The PDK used here is IHP SG13G2 with a modified .lib file: the timing, capacitance and power values were changed, while the .lef, .gds and wire RC files are unchanged. All results below are for the modified .lib, and differ from what the original PDK gives.

$ cat src/rtl/find_max_b.sv
// Streams one frame of unsigned samples and reports the maximum with its index
// and its two neighbours, held until the downstream consumer accepts it.
module find_max_b #(
    parameter int DATA_WIDTH = 8,
    parameter int ADDR_WIDTH = 6
) (
    input  logic                  clk_in,
    input  logic                  rst,
    input  logic                  s_axis_tvalid,
    input  logic                  s_axis_tlast,
    input  logic [DATA_WIDTH-1:0] s_axis_tdata,
    output logic                  s_axis_tready,
    input  logic                  m_axis_tready,
    output logic                  m_axis_tvalid,
    output logic [DATA_WIDTH-1:0] m_axis_tdata_0,
    output logic [DATA_WIDTH-1:0] m_axis_tdata_1,
    output logic [DATA_WIDTH-1:0] m_axis_tdata_2,
    output logic [ADDR_WIDTH-1:0] m_axis_taddr
);

    typedef enum logic {COLLECT, HOLD} state_t;

    state_t                state_reg, state_next;
    logic [ADDR_WIDTH-1:0] idx_reg, idx_next;
    logic                  started_reg, started_next;
    logic                  pending_reg, pending_next;
    logic [DATA_WIDTH-1:0] last_reg, last_next;
    logic [DATA_WIDTH-1:0] max_reg, max_next;
    logic [ADDR_WIDTH-1:0] addr_reg, addr_next;
    logic [DATA_WIDTH-1:0] prev_reg, prev_next;
    logic [DATA_WIDTH-1:0] nxt_reg, nxt_next;
    logic                  accept;
    logic                  publish;

    assign s_axis_tready = (state_reg == COLLECT) && !rst;
    assign m_axis_tvalid = (state_reg == HOLD);
    assign accept        = s_axis_tvalid && s_axis_tready;
    assign publish       = accept && s_axis_tlast;

    always_comb begin
        state_next   = state_reg;
        idx_next     = idx_reg;
        started_next = started_reg;
        pending_next = pending_reg;
        last_next    = last_reg;
        max_next     = max_reg;
        addr_next    = addr_reg;
        prev_next    = prev_reg;
        nxt_next     = nxt_reg;
        case (state_reg)
            COLLECT: begin
                if (accept) begin
                    // The first beat arms the pending flag so its successor
                    // becomes the "after" neighbour of a first-beat maximum.
                    if (!started_reg) begin
                        max_next     = s_axis_tdata;
                        addr_next    = '0;
                        prev_next    = '0;
                        nxt_next     = '0;
                        pending_next = 1'b1;
                        started_next = 1'b1;
                    end else if (s_axis_tdata > max_reg) begin
                        max_next     = s_axis_tdata;
                        addr_next    = idx_reg;
                        prev_next    = last_reg;
                        nxt_next     = '0;
                        pending_next = 1'b1;
                    end else if (pending_reg) begin
                        nxt_next     = s_axis_tdata;
                        pending_next = 1'b0;
                    end
                    last_next = s_axis_tdata;
                    idx_next  = idx_reg + 1'b1;
                    if (s_axis_tlast) begin
                        state_next = HOLD;
                    end
                end
            end
            HOLD: begin
                if (m_axis_tready) begin
                    state_next   = COLLECT;
                    idx_next     = '0;
                    started_next = 1'b0;
                    pending_next = 1'b0;
                end
            end
            default: state_next = COLLECT;
        endcase
    end

    always_ff @(posedge clk_in or posedge rst) begin
        if (rst) begin
            state_reg   <= COLLECT;
            idx_reg     <= '0;
            started_reg <= 1'b0;
            pending_reg <= 1'b0;
            last_reg    <= '0;
            max_reg     <= '0;
            addr_reg    <= '0;
            prev_reg    <= '0;
            nxt_reg     <= '0;
        end else begin
            state_reg   <= state_next;
            idx_reg     <= idx_next;
            started_reg <= started_next;
            pending_reg <= pending_next;
            last_reg    <= last_next;
            max_reg     <= max_next;
            addr_reg    <= addr_next;
            prev_reg    <= prev_next;
            nxt_reg     <= nxt_next;
        end
    end

    // Result registers change only when a frame closes, so HOLD outputs are stable.
    always_ff @(posedge clk_in or posedge rst) begin
        if (rst) begin
            m_axis_tdata_0 <= '0;
            m_axis_tdata_1 <= '0;
            m_axis_tdata_2 <= '0;
            m_axis_taddr   <= '0;
        end else if (publish) begin
            m_axis_tdata_0 <= prev_next;
            m_axis_tdata_1 <= max_next;
            m_axis_tdata_2 <= nxt_next;
            m_axis_taddr   <= addr_next;
        end
    end

endmodule

$ cat config.mk
export PLATFORM = ihp-sg13g2
export DESIGN_NAME = find_max_b
export DESIGN_NICKNAME = d
export VERILOG_FILES = /design/src/rtl/find_max_b.sv
export SDC_FILE = /design/constraint.sdc
export NUM_CORES = 1
export LEC_CHECK = 0
export BUFFER_PORTS_ARGS = -buffer_cell sg13g2_buf_2
export CORE_UTILIZATION = 40
export DETAILED_ROUTE_END_ITERATION = 8
export LIB_FILES = /design/modified/sg13g2_stdcell_typ_1p20V_25C.lib
export PLACE_DENSITY = 0.6
export SLEW_MARGIN = 20
export SYNTH_ARGS = -nofsm -noshare
export SYNTH_HDL_FRONTEND = slang
export SYNTH_SLANG_ARGS = --single-unit
$ cat constraint.sdc
create_clock -name clk_in -period 4.65 [get_ports clk_in]
set_input_delay 0.6975 -clock clk_in [delete_from_list [all_inputs] [get_ports clk_in]]
set_output_delay 0.6975 -clock clk_in [all_outputs]
set_load 0.02 [all_outputs]
$ cat ihp-sg13g2_excerpts/config.mk
# Excerpt of ihp-sg13g2/config.mk
# A value set with ?= is a default, which the design's own settings replace.
export DONT_USE_CELLS += \
sg13g2_lgcp_1 \
sg13g2_sighold \
sg13g2_slgcp_1 \
sg13g2_dfrbp_2
export IO_PLACER_V ?= Metal2
export IO_PLACER_H ?= Metal3
export CORE_MARGIN ?= 17.5
export PLACE_DENSITY ?= 0.65
export MIN_ROUTING_LAYER    ?= Metal2
export MAX_ROUTING_LAYER    ?= Metal5
$ cat ihp-sg13g2_excerpts/tech.lef
# Excerpt of ihp-sg13g2/lef/sg13g2_tech.lef
LAYER Metal1
  TYPE ROUTING ;
  DIRECTION HORIZONTAL ;
  PITCH 0.42 ;
  WIDTH 0.16 ;
END Metal1
LAYER Metal2
  TYPE ROUTING ;
  DIRECTION VERTICAL ;
  PITCH 0.48 ;
  WIDTH 0.20 ;
END Metal2
LAYER Metal3
  TYPE ROUTING ;
  DIRECTION HORIZONTAL ;
  PITCH 0.42 ;
  WIDTH 0.20 ;
END Metal3
LAYER Metal4
  TYPE ROUTING ;
  DIRECTION VERTICAL ;
  PITCH 0.48 ;
  WIDTH 0.20 ;
END Metal4
LAYER Metal5
  TYPE ROUTING ;
  DIRECTION HORIZONTAL ;
  PITCH 0.42 ;
  WIDTH 0.20 ;
END Metal5
# Excerpt of ihp-sg13g2/lef/sg13g2_stdcell.lef
SITE CoreSite
  CLASS CORE ;
  SIZE 0.48 BY 3.78 ;
END CoreSite
$ cat ihp-sg13g2_excerpts/setRC.tcl
# Excerpt of ihp-sg13g2/setRC.tcl
# kohm/um and pF/um, for estimates until the routed wires are extracted.
set_layer_rc -layer Metal2 -resistance 2.53519E-03 -capacitance 1.69121E-04
set_layer_rc -layer Metal3 -resistance 1.54329E-03 -capacitance 1.82832E-04
set_layer_rc -layer Metal4 -resistance 6.31424E-04 -capacitance 1.66454E-04
set_layer_rc -layer Metal5 -resistance 6.84051E-04 -capacitance 8.57431E-05
set_wire_rc -signal -resistance 2.07259E-03 -capacitance 1.73072E-04
set_wire_rc -clock -resistance 2.48603E-03 -capacitance 1.44812E-04
$ cat ihp-sg13g2_excerpts/modified/cells.lib
/* modified .lib (not the original values) */
/* An excerpt, not the whole library; the values are the modified ones that the flow read. It holds,
   for a selection of cell families, the type with the most total area after synthesis of run 1. It
   also covers part of the worst setup path after synthesis of run 1. Delay tables are given for
   some arcs of that path, cut to the rows and columns near its slews and loads. Where several
   tables fit an arc's edges, the slowest sets its delay; tables that set no delay on this path are
   left out. The other tables are samples, cut to their first index points. Other cells, attributes
   and tables are omitted. */
/* /design/modified/sg13g2_stdcell_typ_1p20V_25C.lib (modified) */
library (sg13g2_stdcell_typ_1p20V_25C) {
  delay_model : table_lookup;
  capacitive_load_unit (1,pf);
  leakage_power_unit : "1pW";
  time_unit : "1ns";
  voltage_unit : "1V";
  input_threshold_pct_fall : 50;
  input_threshold_pct_rise : 50;
  nom_voltage : 1.2;
  output_threshold_pct_fall : 50;
  output_threshold_pct_rise : 50;
  slew_lower_threshold_pct_fall : 20;
  slew_lower_threshold_pct_rise : 20;
  slew_upper_threshold_pct_fall : 80;
  slew_upper_threshold_pct_rise : 80;
  power_lut_template (POWER_7x7ds1) {
    variable_1 : input_transition_time;
    variable_2 : total_output_net_capacitance;
  }
  lu_table_template (TIMING_DELAY_7x7ds1) {
    variable_1 : input_net_transition;
    variable_2 : total_output_net_capacitance;
  }
  power_lut_template (passive_POWER_7x1ds1) {
    variable_1 : input_transition_time;
  }
  cell (sg13g2_a22oi_1) {
    area : 10.8486;
    cell_leakage_power : 61.1006;
    pin (Y) {
      direction : "output";
      function : "!((A1*A2)+(B1*B2))";
      timing () {
        related_pin : "B1";
        timing_sense : negative_unate;
        timing_type : combinational;
        when : "(A1 * !A2)";
        cell_fall (TIMING_DELAY_7x7ds1) {
          index_1 ("0.0186, 0.0966, 0.174");
          index_2 ("0.001, 0.0234, 0.039");
          values ( \
            "0.0235737, 0.0795138, 0.117865", \
            "0.0390443, 0.101865, 0.140663", \
            "0.0484498, 0.120814, 0.161423" \
          );
        }
      }
    }
    pin (A1) {
      direction : "input";
      capacitance : 0.00381744;
      rise_capacitance : 0.0037891;
      fall_capacitance : 0.00384578;
    }
    pin (A2) {
      direction : "input";
      capacitance : 0.0038077;
      rise_capacitance : 0.00387088;
      fall_capacitance : 0.00374453;
    }
    pin (B1) {
      direction : "input";
      capacitance : 0.00373658;
      rise_capacitance : 0.00390531;
      fall_capacitance : 0.00356786;
    }
    pin (B2) {
      direction : "input";
      capacitance : 0.00370893;
      rise_capacitance : 0.00378691;
      fall_capacitance : 0.00363096;
    }
  }
  cell (sg13g2_and2_1) {
    area : 9.072;
    cell_leakage_power : 90.8226;
    pin (X) {
      direction : "output";
      function : "(A*B)";
      timing () {
        related_pin : "A";
        timing_sense : positive_unate;
        timing_type : combinational;
        cell_rise (TIMING_DELAY_7x7ds1) {
          index_1 ("0.0186, 0.0966");
          index_2 ("0.001, 0.0234");
          values ( \
            "0.053038, 0.108066", \
            "0.0787898, 0.134596" \
          );
        }
      }
    }
    pin (A) {
      direction : "input";
      capacitance : 0.00264426;
      rise_capacitance : 0.00264614;
      fall_capacitance : 0.00264237;
    }
    pin (B) {
      direction : "input";
      capacitance : 0.00263756;
      rise_capacitance : 0.00269308;
      fall_capacitance : 0.00258205;
    }
  }
  cell (sg13g2_buf_1) {
    area : 7.2576;
    cell_leakage_power : 62.8807;
    pin (X) {
      direction : "output";
      function : "A";
    }
    pin (A) {
      direction : "input";
      capacitance : 0.00233129;
      rise_capacitance : 0.00236151;
      fall_capacitance : 0.00230107;
    }
  }
  cell (sg13g2_buf_8) {
    area : 23.5872;
    pin (X) {
      direction : "output";
      function : "A";
      timing () {
        related_pin : "A";
        timing_sense : positive_unate;
        timing_type : combinational;
        cell_rise (TIMING_DELAY_7x7ds1) {
          index_1 ("0.0966, 0.174, 0.3294, 0.6408");
          index_2 ("0.001, 0.1872, 0.312");
          values ( \
            "0.0711957, 0.127448, 0.160674", \
            "0.0898898, 0.147635, 0.180789", \
            "0.116921, 0.178058, 0.210944", \
            "0.154192, 0.222591, 0.254943" \
          );
        }
      }
    }
    pin (A) {
      direction : "input";
      capacitance : 0.00882275;
      rise_capacitance : 0.00897012;
      fall_capacitance : 0.0086754;
    }
  }
  cell (sg13g2_dfrbpq_1) {
    area : 48.9888;
    cell_leakage_power : 290.994;
    pin (Q) {
      direction : "output";
      function : "IQ";
      timing () {
        related_pin : "CLK";
        timing_sense : non_unate;
        timing_type : rising_edge;
        cell_rise (TIMING_DELAY_7x7ds1) {
          index_1 ("0.0186, 0.0966, 0.174");
          index_2 ("0.001, 0.0234, 0.039");
          values ( \
            "0.146933, 0.208263, 0.24898", \
            "0.18225, 0.24412, 0.284946", \
            "0.206379, 0.268135, 0.308951" \
          );
        }
      }
    }
    pin (CLK) {
      direction : "input";
      capacitance : 0.00252041;
      rise_capacitance : 0.00270211;
      fall_capacitance : 0.00230842;
      internal_power () {
        rise_power (passive_POWER_7x1ds1) {
          index_1 ("0.0186, 0.0966");
          values ( \
            "0.0166807, 0.0160974" \
          );
        }
      }
    }
    pin (D) {
      direction : "input";
      capacitance : 0.00129185;
      rise_capacitance : 0.00128267;
      fall_capacitance : 0.00130105;
    }
    pin (RESET_B) {
      direction : "input";
      capacitance : 0.00462886;
      rise_capacitance : 0.0046379;
      fall_capacitance : 0.00462133;
    }
    ff (IQ,IQN) {
      clear : "RESET_B'";
      clocked_on : "CLK";
      next_state : "D";
    }
  }
  cell (sg13g2_inv_1) {
    area : 5.4432;
    cell_leakage_power : 24.5712;
    pin (Y) {
      direction : "output";
      function : "!(A)";
      timing () {
        related_pin : "A";
        timing_sense : negative_unate;
        timing_type : combinational;
        cell_rise (TIMING_DELAY_7x7ds1) {
          index_1 ("0.0186, 0.0966");
          index_2 ("0.001, 0.0234");
          values ( \
            "0.0201534, 0.083199", \
            "0.0390367, 0.124831" \
          );
        }
      }
    }
    pin (A) {
      direction : "input";
      capacitance : 0.0030395;
      rise_capacitance : 0.00309435;
      fall_capacitance : 0.00298465;
    }
  }
  cell (sg13g2_mux2_1) {
    area : 18.144;
    cell_leakage_power : 182.291;
    pin (X) {
      direction : "output";
      function : "(!S*A0)+(S*A1)";
      timing () {
        related_pin : "A0";
        timing_sense : positive_unate;
        timing_type : combinational;
        cell_rise (TIMING_DELAY_7x7ds1) {
          index_1 ("0.0186, 0.0966");
          index_2 ("0.001, 0.0234");
          values ( \
            "0.0855388, 0.162", \
            "0.12399, 0.200812" \
          );
        }
      }
      internal_power () {
        related_pin : "S";
        rise_power (POWER_7x7ds1) {
          index_1 ("0.0186, 0.0966");
          index_2 ("0.001, 0.0234");
          values ( \
            "0.0107106, 0.0111597", \
            "0.0106028, 0.0110291" \
          );
        }
      }
    }
    pin (A0) {
      direction : "input";
      capacitance : 0.0035313;
      rise_capacitance : 0.00358522;
      fall_capacitance : 0.00347736;
    }
    pin (A1) {
      direction : "input";
      capacitance : 0.00366345;
      rise_capacitance : 0.00371716;
      fall_capacitance : 0.00360975;
    }
    pin (S) {
      direction : "input";
      capacitance : 0.00641389;
      rise_capacitance : 0.00647267;
      fall_capacitance : 0.00635512;
    }
  }
  cell (sg13g2_nand2_1) {
    area : 7.2576;
    cell_leakage_power : 67.4338;
    pin (Y) {
      direction : "output";
      function : "!(A*B)";
    }
    pin (A) {
      direction : "input";
      capacitance : 0.0032611;
      rise_capacitance : 0.00330823;
      fall_capacitance : 0.00321397;
    }
    pin (B) {
      direction : "input";
      capacitance : 0.00336528;
      rise_capacitance : 0.00349851;
      fall_capacitance : 0.00323203;
    }
  }
  cell (sg13g2_nand2_2) {
    area : 10.8864;
    pin (Y) {
      direction : "output";
      function : "!(A*B)";
      timing () {
        related_pin : "B";
        timing_sense : negative_unate;
        timing_type : combinational;
        cell_fall (TIMING_DELAY_7x7ds1) {
          index_1 ("0.174, 0.3294, 0.6408");
          index_2 ("0.001, 0.0468, 0.078");
          values ( \
            "0.0495084, 0.141192, 0.190369", \
            "0.0612064, 0.177451, 0.232531", \
            "0.0764043, 0.234136, 0.301762" \
          );
        }
      }
    }
    pin (A) {
      direction : "input";
      capacitance : 0.00631853;
      rise_capacitance : 0.00642317;
      fall_capacitance : 0.0062139;
    }
    pin (B) {
      direction : "input";
      capacitance : 0.00645584;
      rise_capacitance : 0.00672611;
      fall_capacitance : 0.00618556;
    }
  }
  cell (sg13g2_nor2_1) {
    area : 7.2576;
    cell_leakage_power : 36.4863;
    pin (Y) {
      direction : "output";
      function : "!(A+B)";
      timing () {
        related_pin : "B";
        timing_sense : negative_unate;
        timing_type : combinational;
        cell_rise (TIMING_DELAY_7x7ds1) {
          index_1 ("0.0186, 0.0966");
          index_2 ("0.0234, 0.039");
          values ( \
            "0.117519, 0.180584", \
            "0.142232, 0.205367" \
          );
        }
      }
    }
    pin (A) {
      direction : "input";
      capacitance : 0.00374004;
      rise_capacitance : 0.00370498;
      fall_capacitance : 0.00377509;
    }
    pin (B) {
      direction : "input";
      capacitance : 0.00359044;
      rise_capacitance : 0.00368111;
      fall_capacitance : 0.00349977;
    }
  }
  cell (sg13g2_nor4_2) {
    area : 21.7728;
    pin (Y) {
      direction : "output";
      function : "!(A+B+C+D)";
      timing () {
        related_pin : "B";
        timing_sense : negative_unate;
        timing_type : combinational;
        cell_rise (TIMING_DELAY_7x7ds1) {
          index_1 ("0.0186, 0.0966, 0.174");
          index_2 ("0.001, 0.0468, 0.078");
          values ( \
            "0.0744814, 0.266846, 0.396006", \
            "0.0922404, 0.285536, 0.414954", \
            "0.103799, 0.300399, 0.430091" \
          );
        }
      }
    }
    pin (A) {
      direction : "input";
      capacitance : 0.00708342;
      rise_capacitance : 0.00700159;
      fall_capacitance : 0.00716524;
    }
    pin (B) {
      direction : "input";
      capacitance : 0.00703211;
      rise_capacitance : 0.00701077;
      fall_capacitance : 0.00705344;
    }
    pin (C) {
      direction : "input";
      capacitance : 0.00697663;
      rise_capacitance : 0.00701118;
      fall_capacitance : 0.00694208;
    }
    pin (D) {
      direction : "input";
      capacitance : 0.00680678;
      rise_capacitance : 0.00703398;
      fall_capacitance : 0.00657959;
    }
  }
  cell (sg13g2_o21ai_1) {
    area : 9.072;
    cell_leakage_power : 93.7136;
    pin (Y) {
      direction : "output";
      function : "!((A1+A2)*B1)";
      timing () {
        related_pin : "B1";
        timing_sense : negative_unate;
        timing_type : combinational;
        when : "(!A1 * A2)";
        cell_rise (TIMING_DELAY_7x7ds1) {
          index_1 ("0.0186, 0.0966, 0.174");
          index_2 ("0.001, 0.0234");
          values ( \
            "0.0154647, 0.0612792", \
            "0.0294953, 0.086881", \
            "0.0368823, 0.108235" \
          );
        }
      }
      internal_power () {
        related_pin : "B1";
        rise_power (POWER_7x7ds1) {
          index_1 ("0.0186, 0.0966");
          index_2 ("0.001, 0.0234, 0.039");
          values ( \
            "0.00277909, 0.00362184, 0.00360933", \
            "0.00252741, 0.00323452, 0.00329847" \
          );
        }
      }
    }
    pin (A1) {
      direction : "input";
      capacitance : 0.00300068;
      rise_capacitance : 0.00308312;
      fall_capacitance : 0.00291824;
    }
    pin (A2) {
      direction : "input";
      capacitance : 0.00297313;
      rise_capacitance : 0.00313951;
      fall_capacitance : 0.00280676;
    }
    pin (B1) {
      direction : "input";
      capacitance : 0.00285657;
      rise_capacitance : 0.00293666;
      fall_capacitance : 0.00277648;
    }
  }
  cell (sg13g2_xor2_1) {
    area : 14.5152;
    cell_leakage_power : 120.131;
    pin (X) {
      direction : "output";
      function : "(A^B)";
      timing () {
        related_pin : "A";
        timing_sense : non_unate;
        timing_type : combinational;
        cell_rise (TIMING_DELAY_7x7ds1) {
          index_1 ("0.0186, 0.0966");
          index_2 ("0.001, 0.0234");
          values ( \
            "0.0463937, 0.150627", \
            "0.0689983, 0.176776" \
          );
        }
      }
    }
    pin (A) {
      direction : "input";
      capacitance : 0.00471112;
      rise_capacitance : 0.00476719;
      fall_capacitance : 0.00465504;
    }
    pin (B) {
      direction : "input";
      capacitance : 0.0042112;
      rise_capacitance : 0.00427775;
      fall_capacitance : 0.00414465;
    }
  }
}
(results with the modified .lib)
Use of the excerpt's cells after synthesis of run 1
instances and area
  cell type                      count  total area (sq um)
  dfrbpq_1                       77     3772.1
  o21ai_1                        46     417.3
  mux2_1                         13     235.9
  a22oi_1                        21     227.8
  nand2_1                        30     217.7
  inv_1                          36     196.0
  and2_1                         15     136.1
  buf_1                          18     130.6
  nor2_1                         18     130.6
  xor2_1                         8      116.1
  buf_8                          3      70.8
  nor4_2                         2      43.5
  nand2_2                        3      32.7
  types not in the excerpt (18)  72     778.4
  all cells                      362    6505.6

Slew, load and delay along the worst setup path after synthesis of run 1
Ideal clock, no wire load.

start of the path
  path kind = input to register
  arrival at the input port = 0.6975 ns

arcs
  cell type  arc      edges         input transition (ns)  fanout  load (pF)  cell delay (ns)  arrival at the output (ns)
  nor2_1     B -> Y   fall -> rise  0.0000                 3       0.0294     0.1360           0.8334
  nand2_2    B -> Y   rise -> fall  0.1796                 8       0.0448     0.1384           0.9718
  nor4_2     B -> Y   fall -> rise  0.1085                 10      0.0492     0.2977           1.2696
  buf_8      A -> X   rise -> rise  0.3238                 10      0.0439     0.1300           1.3996
  a22oi_1    B1 -> Y  rise -> fall  0.0364                 1       0.0028     0.0317           1.4312
  o21ai_1    B1 -> Y  fall -> rise  0.0338                 1       0.0013     0.0188           1.4500

at the end point
  data arrival time = 1.4500 ns
  required time = 4.5369 ns
  slack = 3.0869 ns

(results with the modified .lib)
==> results.json, run 1 <==
{
  "cp_top_family": "buffers and inverters",
  "fin_tns_setup_ps": 0,
  "fill_cells": 936,
  "path_common_cell": "buf_1",
  "clk_latency_ps": 250,
  "clock-sinks": 77,
  "wl_metal2_um": 5950,
  "routed-wl-metal3_um": 5360,
  "clk_pin_slew_ps": 20,
  "port_buffers": 44,
  "startpoint": "s_axis_tdata[3]",
  "multi_input_comb_area_um2": 2310,
  "seq_area_frac_synth": 0.580,
  "required_ps": 4790,
  "grt_max_degree": 17,
  "die-height_um": 163,
  "synth-simple-area-share": 0.146,
  "synth_xor_area_frac": 0.0245,
  "crit_slowest_cell": "nor4_2",
  "wl_per_cell_um": 26.0,
  "syn_to_final_growth_pct": 13.4,
  "slew_viol_final": 0,
  "ys.flop_type": "dfrbpq_1",
  "drive_above_1_share": 0.172,
  "htreeDepth": 4,
  "failed_checks": "max-fanout violations",
  "grt_usage": 0.0622,
  "hpwl_um": 8670,
  "skew_ps": 2.09,
  "fanout_violations": 1,
  "syn_avg_cell_area_um2": 18.0,
  "crit_arrival_ps": 1860,
  "viasPerCell": 6.16,
  "setup_viol": 0,
  "synth_compound_area_frac": 0.143,
  "rows": 33,
  "finalWirelength_um": 11500,
  "worstMarginPinSlew_ps": 214,
  "crit_fanout": 8,
  "wl_metal4_um": 158,
  "numCtsBuffers": 17,
  "vias": 2717,
  "drtIter0Drc": 172,
  "grt_overflow_total": 0,
  "power.leakage_nw": 264,
  "run_status": "complete, but fails checks",
  "p_per_area_nw_per_um2": 411,
  "ctsResizeCount": 0,
  "cts_setup_buffers": 0,
  "hold_class": "flop to flop",
  "yosysWarnings": 1,
  "fin_nets": 453,
  "grt_first_pass_wirelength_um": 18300,
  "synthMuxAreaShare": 0.0424,
  "diodes": 0,
  "critPathLaunchType": "input pin",
  "synth_area_um2": 6510,
  "seq_area_um2": 3770,
  "critical-path-max-stage-delay_ps": 170,
  "finalWorstPathRequiredPeriod_ps": 1730,
  "antenna_left": 0,
  "cts_max_path_buffers": 2,
  "globalplace.congestion": 0.505,
  "fin_crit_sh": 0.372,
  "die_w_um": 163,
  "ir_drop_mv": 2.94,
  "synth_comb_area_leader": "simple AND/OR/NAND/NOR gates",
  "rrSetupSlack_ps": 3240,
  "endpoint_kind": "flop",
  "nWellTaps": 0,
  "dieArea_um2": 26400,
  "core_area_um2": 15900,
  "cts_root_buffer": "buf_4",
  "critPathKind": "input pin to flop",
  "first_global_vias": 2839,
  "hold_ws_ps": 236,
  "dr.pass1.iters": 4,
  "path_cells": "buf_2 -> xnor2_1 -> and3_1 -> nand3_1 -> and4_2 -> nor4_2 -> buf_1 -> buf_1 -> buf_1 -> a22oi_1 -> o21ai_1",
  "synth.net_count": 375,
  "hold_viol": 0,
  "fmax_ghz": 0.579,
  "min_from": "last_reg[7]",
  "antenna_found_initial": 0,
  "maxCapViolations": 0,
  "boundaryPins": 45,
  "yosys_register_bits": 77,
  "cts_tree": "done",
  "rr_startpoint": "max_reg[3]",
  "drc": 0,
  "relSlewSlack": 0.915,
  "rsz0062_at_grt": "no",
  "cp.buffers_inverters": 4,
  "ctsHoldBuffers": 0,
  "synth_cell_type_count": 31,
  "initial_core_util": 0.410,
  "synthCells": 362,
  "power.total_mw": 3.03
}
## cells in the final DEF, fill, tap and decap left out, drive strengths merged, types with 2 or more instances in the layout
| cell | Yosys | routed |
|---|---|---|
| a21o | 8 | 8 |
| a21oi | 18 | 18 |
| a22oi | 21 | 21 |
| and2 | 15 | 15 |
| buf | 23 | 102 |
| dfrbpq | 77 | 77 |
| inv | 36 | 36 |
| mux2 | 15 | 15 |
| nand2 | 33 | 33 |
| nand2b | 5 | 5 |
| nand3 | 6 | 6 |
| nand4 | 9 | 9 |
| nor2 | 19 | 19 |
| nor2b | 6 | 6 |
| nor3 | 9 | 9 |
| nor4 | 2 | 2 |
| o21ai | 46 | 46 |
| xnor2 | 3 | 3 |
| xor2 | 8 | 8 |
## cell usage after synthesis (4+ instances only)
master	count	share of area
a22oi_1	21	0.035
dfrbpq_1	77	0.58
buf_1	18	0.020
nand4_1	9	0.015
nand2_1	30	0.033
o21ai_1	46	0.064
nor3_1	8	0.011
nand2b_1	4	0.0056
a21o_1	8	0.016
and2_1	15	0.021
mux2_1	13	0.036
inv_1	36	0.030
xor2_1	8	0.018
nor2b_1	6	0.0084
nor2_1	18	0.020
nand3_1	6	0.0084
a21oi_1	17	0.024
## report_power, final
| group | internal, mW | total [mW] | switching [mW] |
|---|---|---|---|
| Clock | 0.415 | 0.579 | 0.163 |
| Sequential | 1.80 | 1.88 | 0.0852 |
| Combinational | 0.291 | 0.566 | 0.275 |
| Total | 2.50 | 3.03 | 0.523 |
## cell type report
type,instances,area share
Clock buffer,20,0.0568
Timing Repair Buffer,82,0.0915
Sequential cell,77,0.511
Inverter,36,0.0266
Multi-Input combinational cell,226,0.314
## kinds of logic after synthesis
kind of cell	Yosys count
mux	15
flops	77
compound gates	94
xor+xnor	11
simple gates	106
buf+inv	59
## worst register-to-register path, delay by kind of cell (launching register included)
| family | cells | stage delay, ps |
|---|---|---|
| compound gates | 2 | 80 |
| flops | 1 | 210 |
| xor+xnor | 1 | 90 |
| buf+inv | 3 | 420 |
| simple gates | 4 | 490 |
## routing by layer
| layer | up-vias | global-route usage | share of wire |
|---|---|---|---|
| Metal1 | 1440 | - | - |
| Metal5 | - | 0 | 0 |
| Metal3 | 39 | 0.103 | 0.47 |
| Metal4 | 0 | 0 | 0.014 |
| Metal2 | 1238 | 0.150 | 0.52 |
## metrics by stage
step / cell area (um^2) / utilization / instances / worst slack (ps)
6_report: 7380 / 0.465 / 441 / 2920
3_5_place_dp: 6960 / 0.438 / 421 / 2680
3_3_place_gp: 6960 / 0.438 / 421 / 2710
5_1_grt: 7380 / 0.465 / 441 / 2810
2_1_floorplan: 6510 / - / 362 / 2570
4_1_cts: 7380 / 0.465 / 441 / 2940
## final timing paths
check,to,cells past startpoint
max in group asynchronous,nxt_reg[2],4
setup reg to reg,m_axis_tdata_0[5],10
hold / removal,prev_reg[7],2
min in group asynchronous,addr_reg[2],3
setup / recovery,m_axis_tdata_0[5],11
hold reg to reg,prev_reg[7],2
Note: power is estimated with default switching activity, not from simulation.
==> run 2: changes to the inputs <==
--- a/config.mk
+++ b/config.mk
@@ -9,7 +9,7 @@
 export CORE_UTILIZATION = 40
 export DETAILED_ROUTE_END_ITERATION = 8
 export LIB_FILES = /design/modified/sg13g2_stdcell_typ_1p20V_25C.lib
-export PLACE_DENSITY = 0.6
+export PLACE_DENSITY = 0.62
 export SLEW_MARGIN = 20
 export SYNTH_ARGS = -nofsm -noshare
 export SYNTH_HDL_FRONTEND = slang
==> constraint.sdc (replaced) <==
create_clock -name clk_in -period 1.5 [get_ports clk_in]
set_input_delay 0.225 -clock clk_in [delete_from_list [all_inputs] [get_ports clk_in]]
set_output_delay 0.225 -clock clk_in [all_outputs]
set_load 0.02 [all_outputs]
(results with the modified .lib)
==> results.json, run 2 (synthesis results as in run 1) <==
{
  "critPathKind": "flop to flop",
  "setup_viol": 0,
  "cts_setup_buffers": 0,
  "fmax_ghz": 0.822,
  "required_ps": 1630,
  "clock-sinks": 77,
  "skew_ps": 1.59,
  "crit_arrival_ps": 1340,
  "fanout_violations": 1,
  "grt_use_metal2": 0.153,
  "pre_cts_slack_ps": 208,
  "relSlewSlack": 0.880,
  "layout_common_cells": "77 x dfrbpq_1, 52 x buf_2, 46 x o21ai_1",
  "crit_slowest_cell": "dfrbpq_1",
  "antenna_found_initial": 0,
  "p_per_area_nw_per_um2": 1260,
  "grt_first_pass_wirelength_um": 18900,
  "path_common_cell": "buf_1",
  "worstMarginPinSlew_ps": 301,
  "port_buffers": 44,
  "grt.busiest_layer": "Metal2",
  "crit_fanout": 8,
  "fin_crit_sh": 0.811,
  "power.leakage_nw": 263,
  "critical-path-max-stage-delay_ps": 230,
  "viasPerCell": 6.12,
  "grt_use_metal4": 0.000694,
  "nWellTaps": 0,
  "failed_checks": "max-fanout violations",
  "slew_viol_final": 0,
  "cts_tree": "done",
  "cts_root_buffer": "buf_4",
  "finalWorstPathRequiredPeriod_ps": 1220,
  "grt_usage": 0.0632,
  "final_common_cell": "dfrbpq_1",
  "drive_above_1_share": 0.184,
  "power.total_mw": 9.38,
  "cp_top_family": "simple AND/OR/NAND/NOR gates",
  "drtIter0Drc": 138,
  "vias": 2723,
  "grt_overflow_total": 0,
  "globalplace.congestion": 0.508,
  "fin_nets": 457,
  "syn_to_final_growth_pct": 14.0,
  "ctsHoldBuffers": 0,
  "maxCapViolations": 0,
  "rows": 33,
  "die_w_um": 163,
  "ctsResizeCount": 0,
  "drc": 0,
  "initial_core_util": 0.410,
  "diodes": 0,
  "dieArea_um2": 26400,
  "run_status": "complete, but fails checks",
  "critPathLaunchType": "flop",
  "dr.pass1.iters": 4,
  "boundaryPins": 45,
  "post-route-util": 0.467,
  "cp.buffers_inverters": 2,
  "path_cells": "xor2_1 -> nor4_2 -> nand3_1 -> nor2b_1 -> a21oi_2 -> buf_1 -> buf_1 -> nand4_1 -> o21ai_1",
  "finalWirelength_um": 11400,
  "cts_max_path_buffers": 2,
  "metal3_usage": 0.104,
  "grt_max_degree": 17,
  "rrSetupSlack_ps": 280,
  "fin_tns_setup_ps": 0,
  "endpoint_kind": "flop",
  "wl_per_cell_um": 25.7,
  "core_area_um2": 15900,
  "numCtsBuffers": 17,
  "die-height_um": 163,
  "hold_class": "input pin to flop",
  "hpwl_um": 8700,
  "fill_cells": 936,
  "first_global_vias": 2965,
  "clk_pin_slew_ps": 20,
  "ir_drop_mv": 20.7,
  "htreeDepth": 4,
  "rsz0062_at_grt": "no",
  "worst_slack_ps": 283,
  "clk_latency_ps": 240,
  "hold_viol": 0,
  "antenna_left": 0
}
-- run 2: cell types whose count changed in the layout (fill, tap and decap cells not counted), sizes merged --
cell | before | now
buf | 102 | 106
-- run 2: final cells by class --
type | count | area, um^2 | area share
clock buffers | 20 | 419 | 0.0565
inverters | 36 | 198 | 0.0267
multi-input cells | 226 | 2310 | 0.312
flip-flops and latches | 77 | 3770 | 0.509
repair buffers | 86 | 713 | 0.0962
-- run 2: final timing paths --
path                          startpoint                end  depth (start not counted)
setup reg to reg              max_reg[4]         nxt_reg[2]                          9
min in group asynchronous            rst  m_axis_tdata_2[7]                          2
max in group asynchronous            rst        addr_reg[0]                          5
hold / removal             m_axis_tready      m_axis_tvalid                          2
hold reg to reg               idx_reg[2]        addr_reg[2]                          2
setup / recovery              max_reg[4]         nxt_reg[2]                          9
-- run 2: routing by layer --
layer / vias to the layer above / wire length (um)
Metal1: 1452 / -
Metal2: 1231 / 5890
Metal3: 40 / 5300
Metal4: 0 / 256
Metal5: - / 0
-- run 2: stage by stage --
step                cells  hold slack, ps  instance area (um^2)
finish                445            86.4                  7420
detailed placement    425             241                  7000
global placement      425             237                  7000
floorplan             362             223                  6510
CTS                   445            77.6                  7420
global route          445            68.7                  7420
-- run 2: where the power goes --
part / total (mW) / switching [mW] / internal, mW
registers: 5.83 / 0.256 / 5.58
clock network: 1.78 / 0.498 / 1.29
logic: 1.76 / 0.859 / 0.904
==> run 3: changes to the inputs <==
==> constraint.sdc (replaced) <==
create_clock -name clk_in -period 0.99 [get_ports clk_in]
set_input_delay 0.1485 -clock clk_in [delete_from_list [all_inputs] [get_ports clk_in]]
set_output_delay 0.1485 -clock clk_in [all_outputs]
set_load 0.02 [all_outputs]
(results with the modified .lib)
==> results.json, run 3 (synthesis results as in run 1) <==
{
  "run_status": "complete, but fails checks",
  "failed_checks": "max-fanout violations, negative setup slack",
  "grt_max_degree": 17,
  "antenna_left": 0,
  "fmax_ghz": 0.972,
  "fanout_violations": 1,
  "clock-sinks": 77,
  "critical-path-max-stage-delay_ps": 180,
  "grt_usage": 0.0671,
  "worst_slack_ps": -39.2,
  "drive_above_1_share": 0.275,
  "grt_overflow_total": 0,
  "fin_nets": 505,
  "placed_area_um2": 7460,
  "slew_viol_final": 0,
  "die_w_um": 163,
  "vias": 2939,
  "endpoint_kind": "flop",
  "syn_to_final_growth_pct": 27.9,
  "dr.pass1.iters": 4,
  "boundaryPins": 45,
  "ir_drop_mv": 15.3,
  "initial_core_util": 0.410,
  "fill_cells": 879,
  "pre_cts_slack_ps": -30.5,
  "setup_viol": 10,
  "post-route-util": 0.525,
  "worstMarginPinSlew_ps": 153,
  "cts_tree": "done",
  "globalplace.congestion": 0.484,
  "drc": 0,
  "htreeDepth": 4,
  "viasPerCell": 5.82,
  "multi_input_comb_area_um2": 2420,
  "path_cells": "xor2_1 -> nor3_2 -> buf_1 -> o21ai_1 -> nand4_1 -> a21oi_2 -> nor2_2 -> buf_8 -> mux2_2",
  "clk_latency_ps": 250,
  "port_buffers": 44,
  "drtIter0Drc": 178,
  "diodes": 0,
  "fin_crit_sh": 1.04,
  "hpwl_um": 9330,
  "antenna_found_initial": 0,
  "crit_arrival_ps": 1160,
  "clk_pin_slew_ps": 20,
  "critPathLaunchType": "flop",
  "wl_per_cell_um": 24.7,
  "rsz0062_at_grt": "yes",
  "hold_depth": 3,
  "layout_common_cells": "70 x dfrbpq_1, 69 x buf_1, 62 x buf_2",
  "dieArea_um2": 26400,
  "skew_ps": 5.95,
  "seq_area_um2": 3780,
  "die-height_um": 163,
  "cts_max_path_buffers": 2,
  "finalWirelength_um": 12500,
  "core_area_um2": 15900,
  "crit_slowest_cell": "dfrbpq_2",
  "rows": 33,
  "cts_root_buffer": "buf_4",
  "critPathKind": "flop to flop",
  "p_per_area_nw_per_um2": 1850,
  "numCtsBuffers": 17,
  "final_area_um2": 8320,
  "power.leakage_nw": 250,
  "hold_viol": 0,
  "maxCapViolations": 0,
  "grt_first_pass_wirelength_um": 19700,
  "relSlewSlack": 0.939,
  "first_global_vias": 3099,
  "crit_fanout": 6,
  "final_common_cell": "dfrbpq_1",
  "reg2reg_depth": 9,
  "hold_ws_ps": 55.4,
  "hold_class": "input pin to flop",
  "required_ps": 1120,
  "nWellTaps": 0,
  "finalWorstPathRequiredPeriod_ps": 1030
}
[run 3: cell count changes in the layout (fill, tap and decap cells not counted), moves of 2 or more]
cell and change:
buf_8 +12, buf_2 +10, dfrbpq_1 -7, buf_1 +32, nor2b_1 -2, nand2_1 -13
nor2b_2 +2, nor3_1 -6, buf_16 +3, nand2_2 +13, buf_4 +2, dfrbpq_2 +7
nor3_2 +6
[run 3: cell type report]
cell class / count / area share
Multi-Input combinational cell: 226 / 0.291
Timing Repair Buffer: 134 / 0.170
Clock buffer: 32 / 0.0608
Sequential cell: 77 / 0.455
Inverter: 36 / 0.0238
[run 3: path summary, 6_finish.rpt]
kind | slack, ps | from | to
max | -40 | max_reg[6] | max_reg[3]
min | 60 | s_axis_tdata[1] | m_axis_tdata_1[1]
max reg2reg | -40 | max_reg[6] | max_reg[3]
min reg2reg | 250 | last_reg[7] | prev_reg[7]
max in group asynchronous | 530 | rst | m_axis_tdata_1[6]
min in group asynchronous | 150 | rst | nxt_reg[6]
[run 3: repair_timing]
item,in CTS,in global routing
pin swaps,3,16
cloned,0,0
hold endpoints to repair,1,0
setup endpoints to repair,16,58
hold buffers,1,0
resized for setup,4,43
setup buffers,2,6
[run 3: critical path, delay by kind of cell, from the launching register on]
kind	cells	cell delay [ps]
xor gates and xnor gates	1	90
buffers and inverters	2	150
and+or+nand+nor	3	220
DFF	1	180
AOI/OAI and AO/OA	2	100
muxes	1	180
[run 3: metal layers]
metal | vias to the layer above | global-route usage | wire length, um
Metal4 | 2 | 0 | 266
Metal2 | 1321 | 0.164 | 6560
Metal1 | 1566 | - | -
Metal3 | 50 | 0.110 | 5620
Metal5 | - | 0 | 5
[run 3: per-stage QoR]
stage / TNS, ps / instances / power, mW
final: -161 / 505 / 15.4
after global routing: -2380 / 505 / 15.9
after floorplan: -977 / 362 / 10.7
after CTS: -8.35 / 500 / 15.0
after global placement: -178 / 465 / 11.9
after detailed placement: -353 / 465 / 11.9
[run 3: power breakdown]
| part | total (mW) | switching (mW) | internal, mW |
|---|---|---|---|
| Sequential | 8.84 | 0.358 | 8.48 |
| Clock | 3.02 | 0.858 | 2.16 |
| Combinational | 3.54 | 1.51 | 2.03 |
| Total | 15.4 | 2.73 | 12.7 |
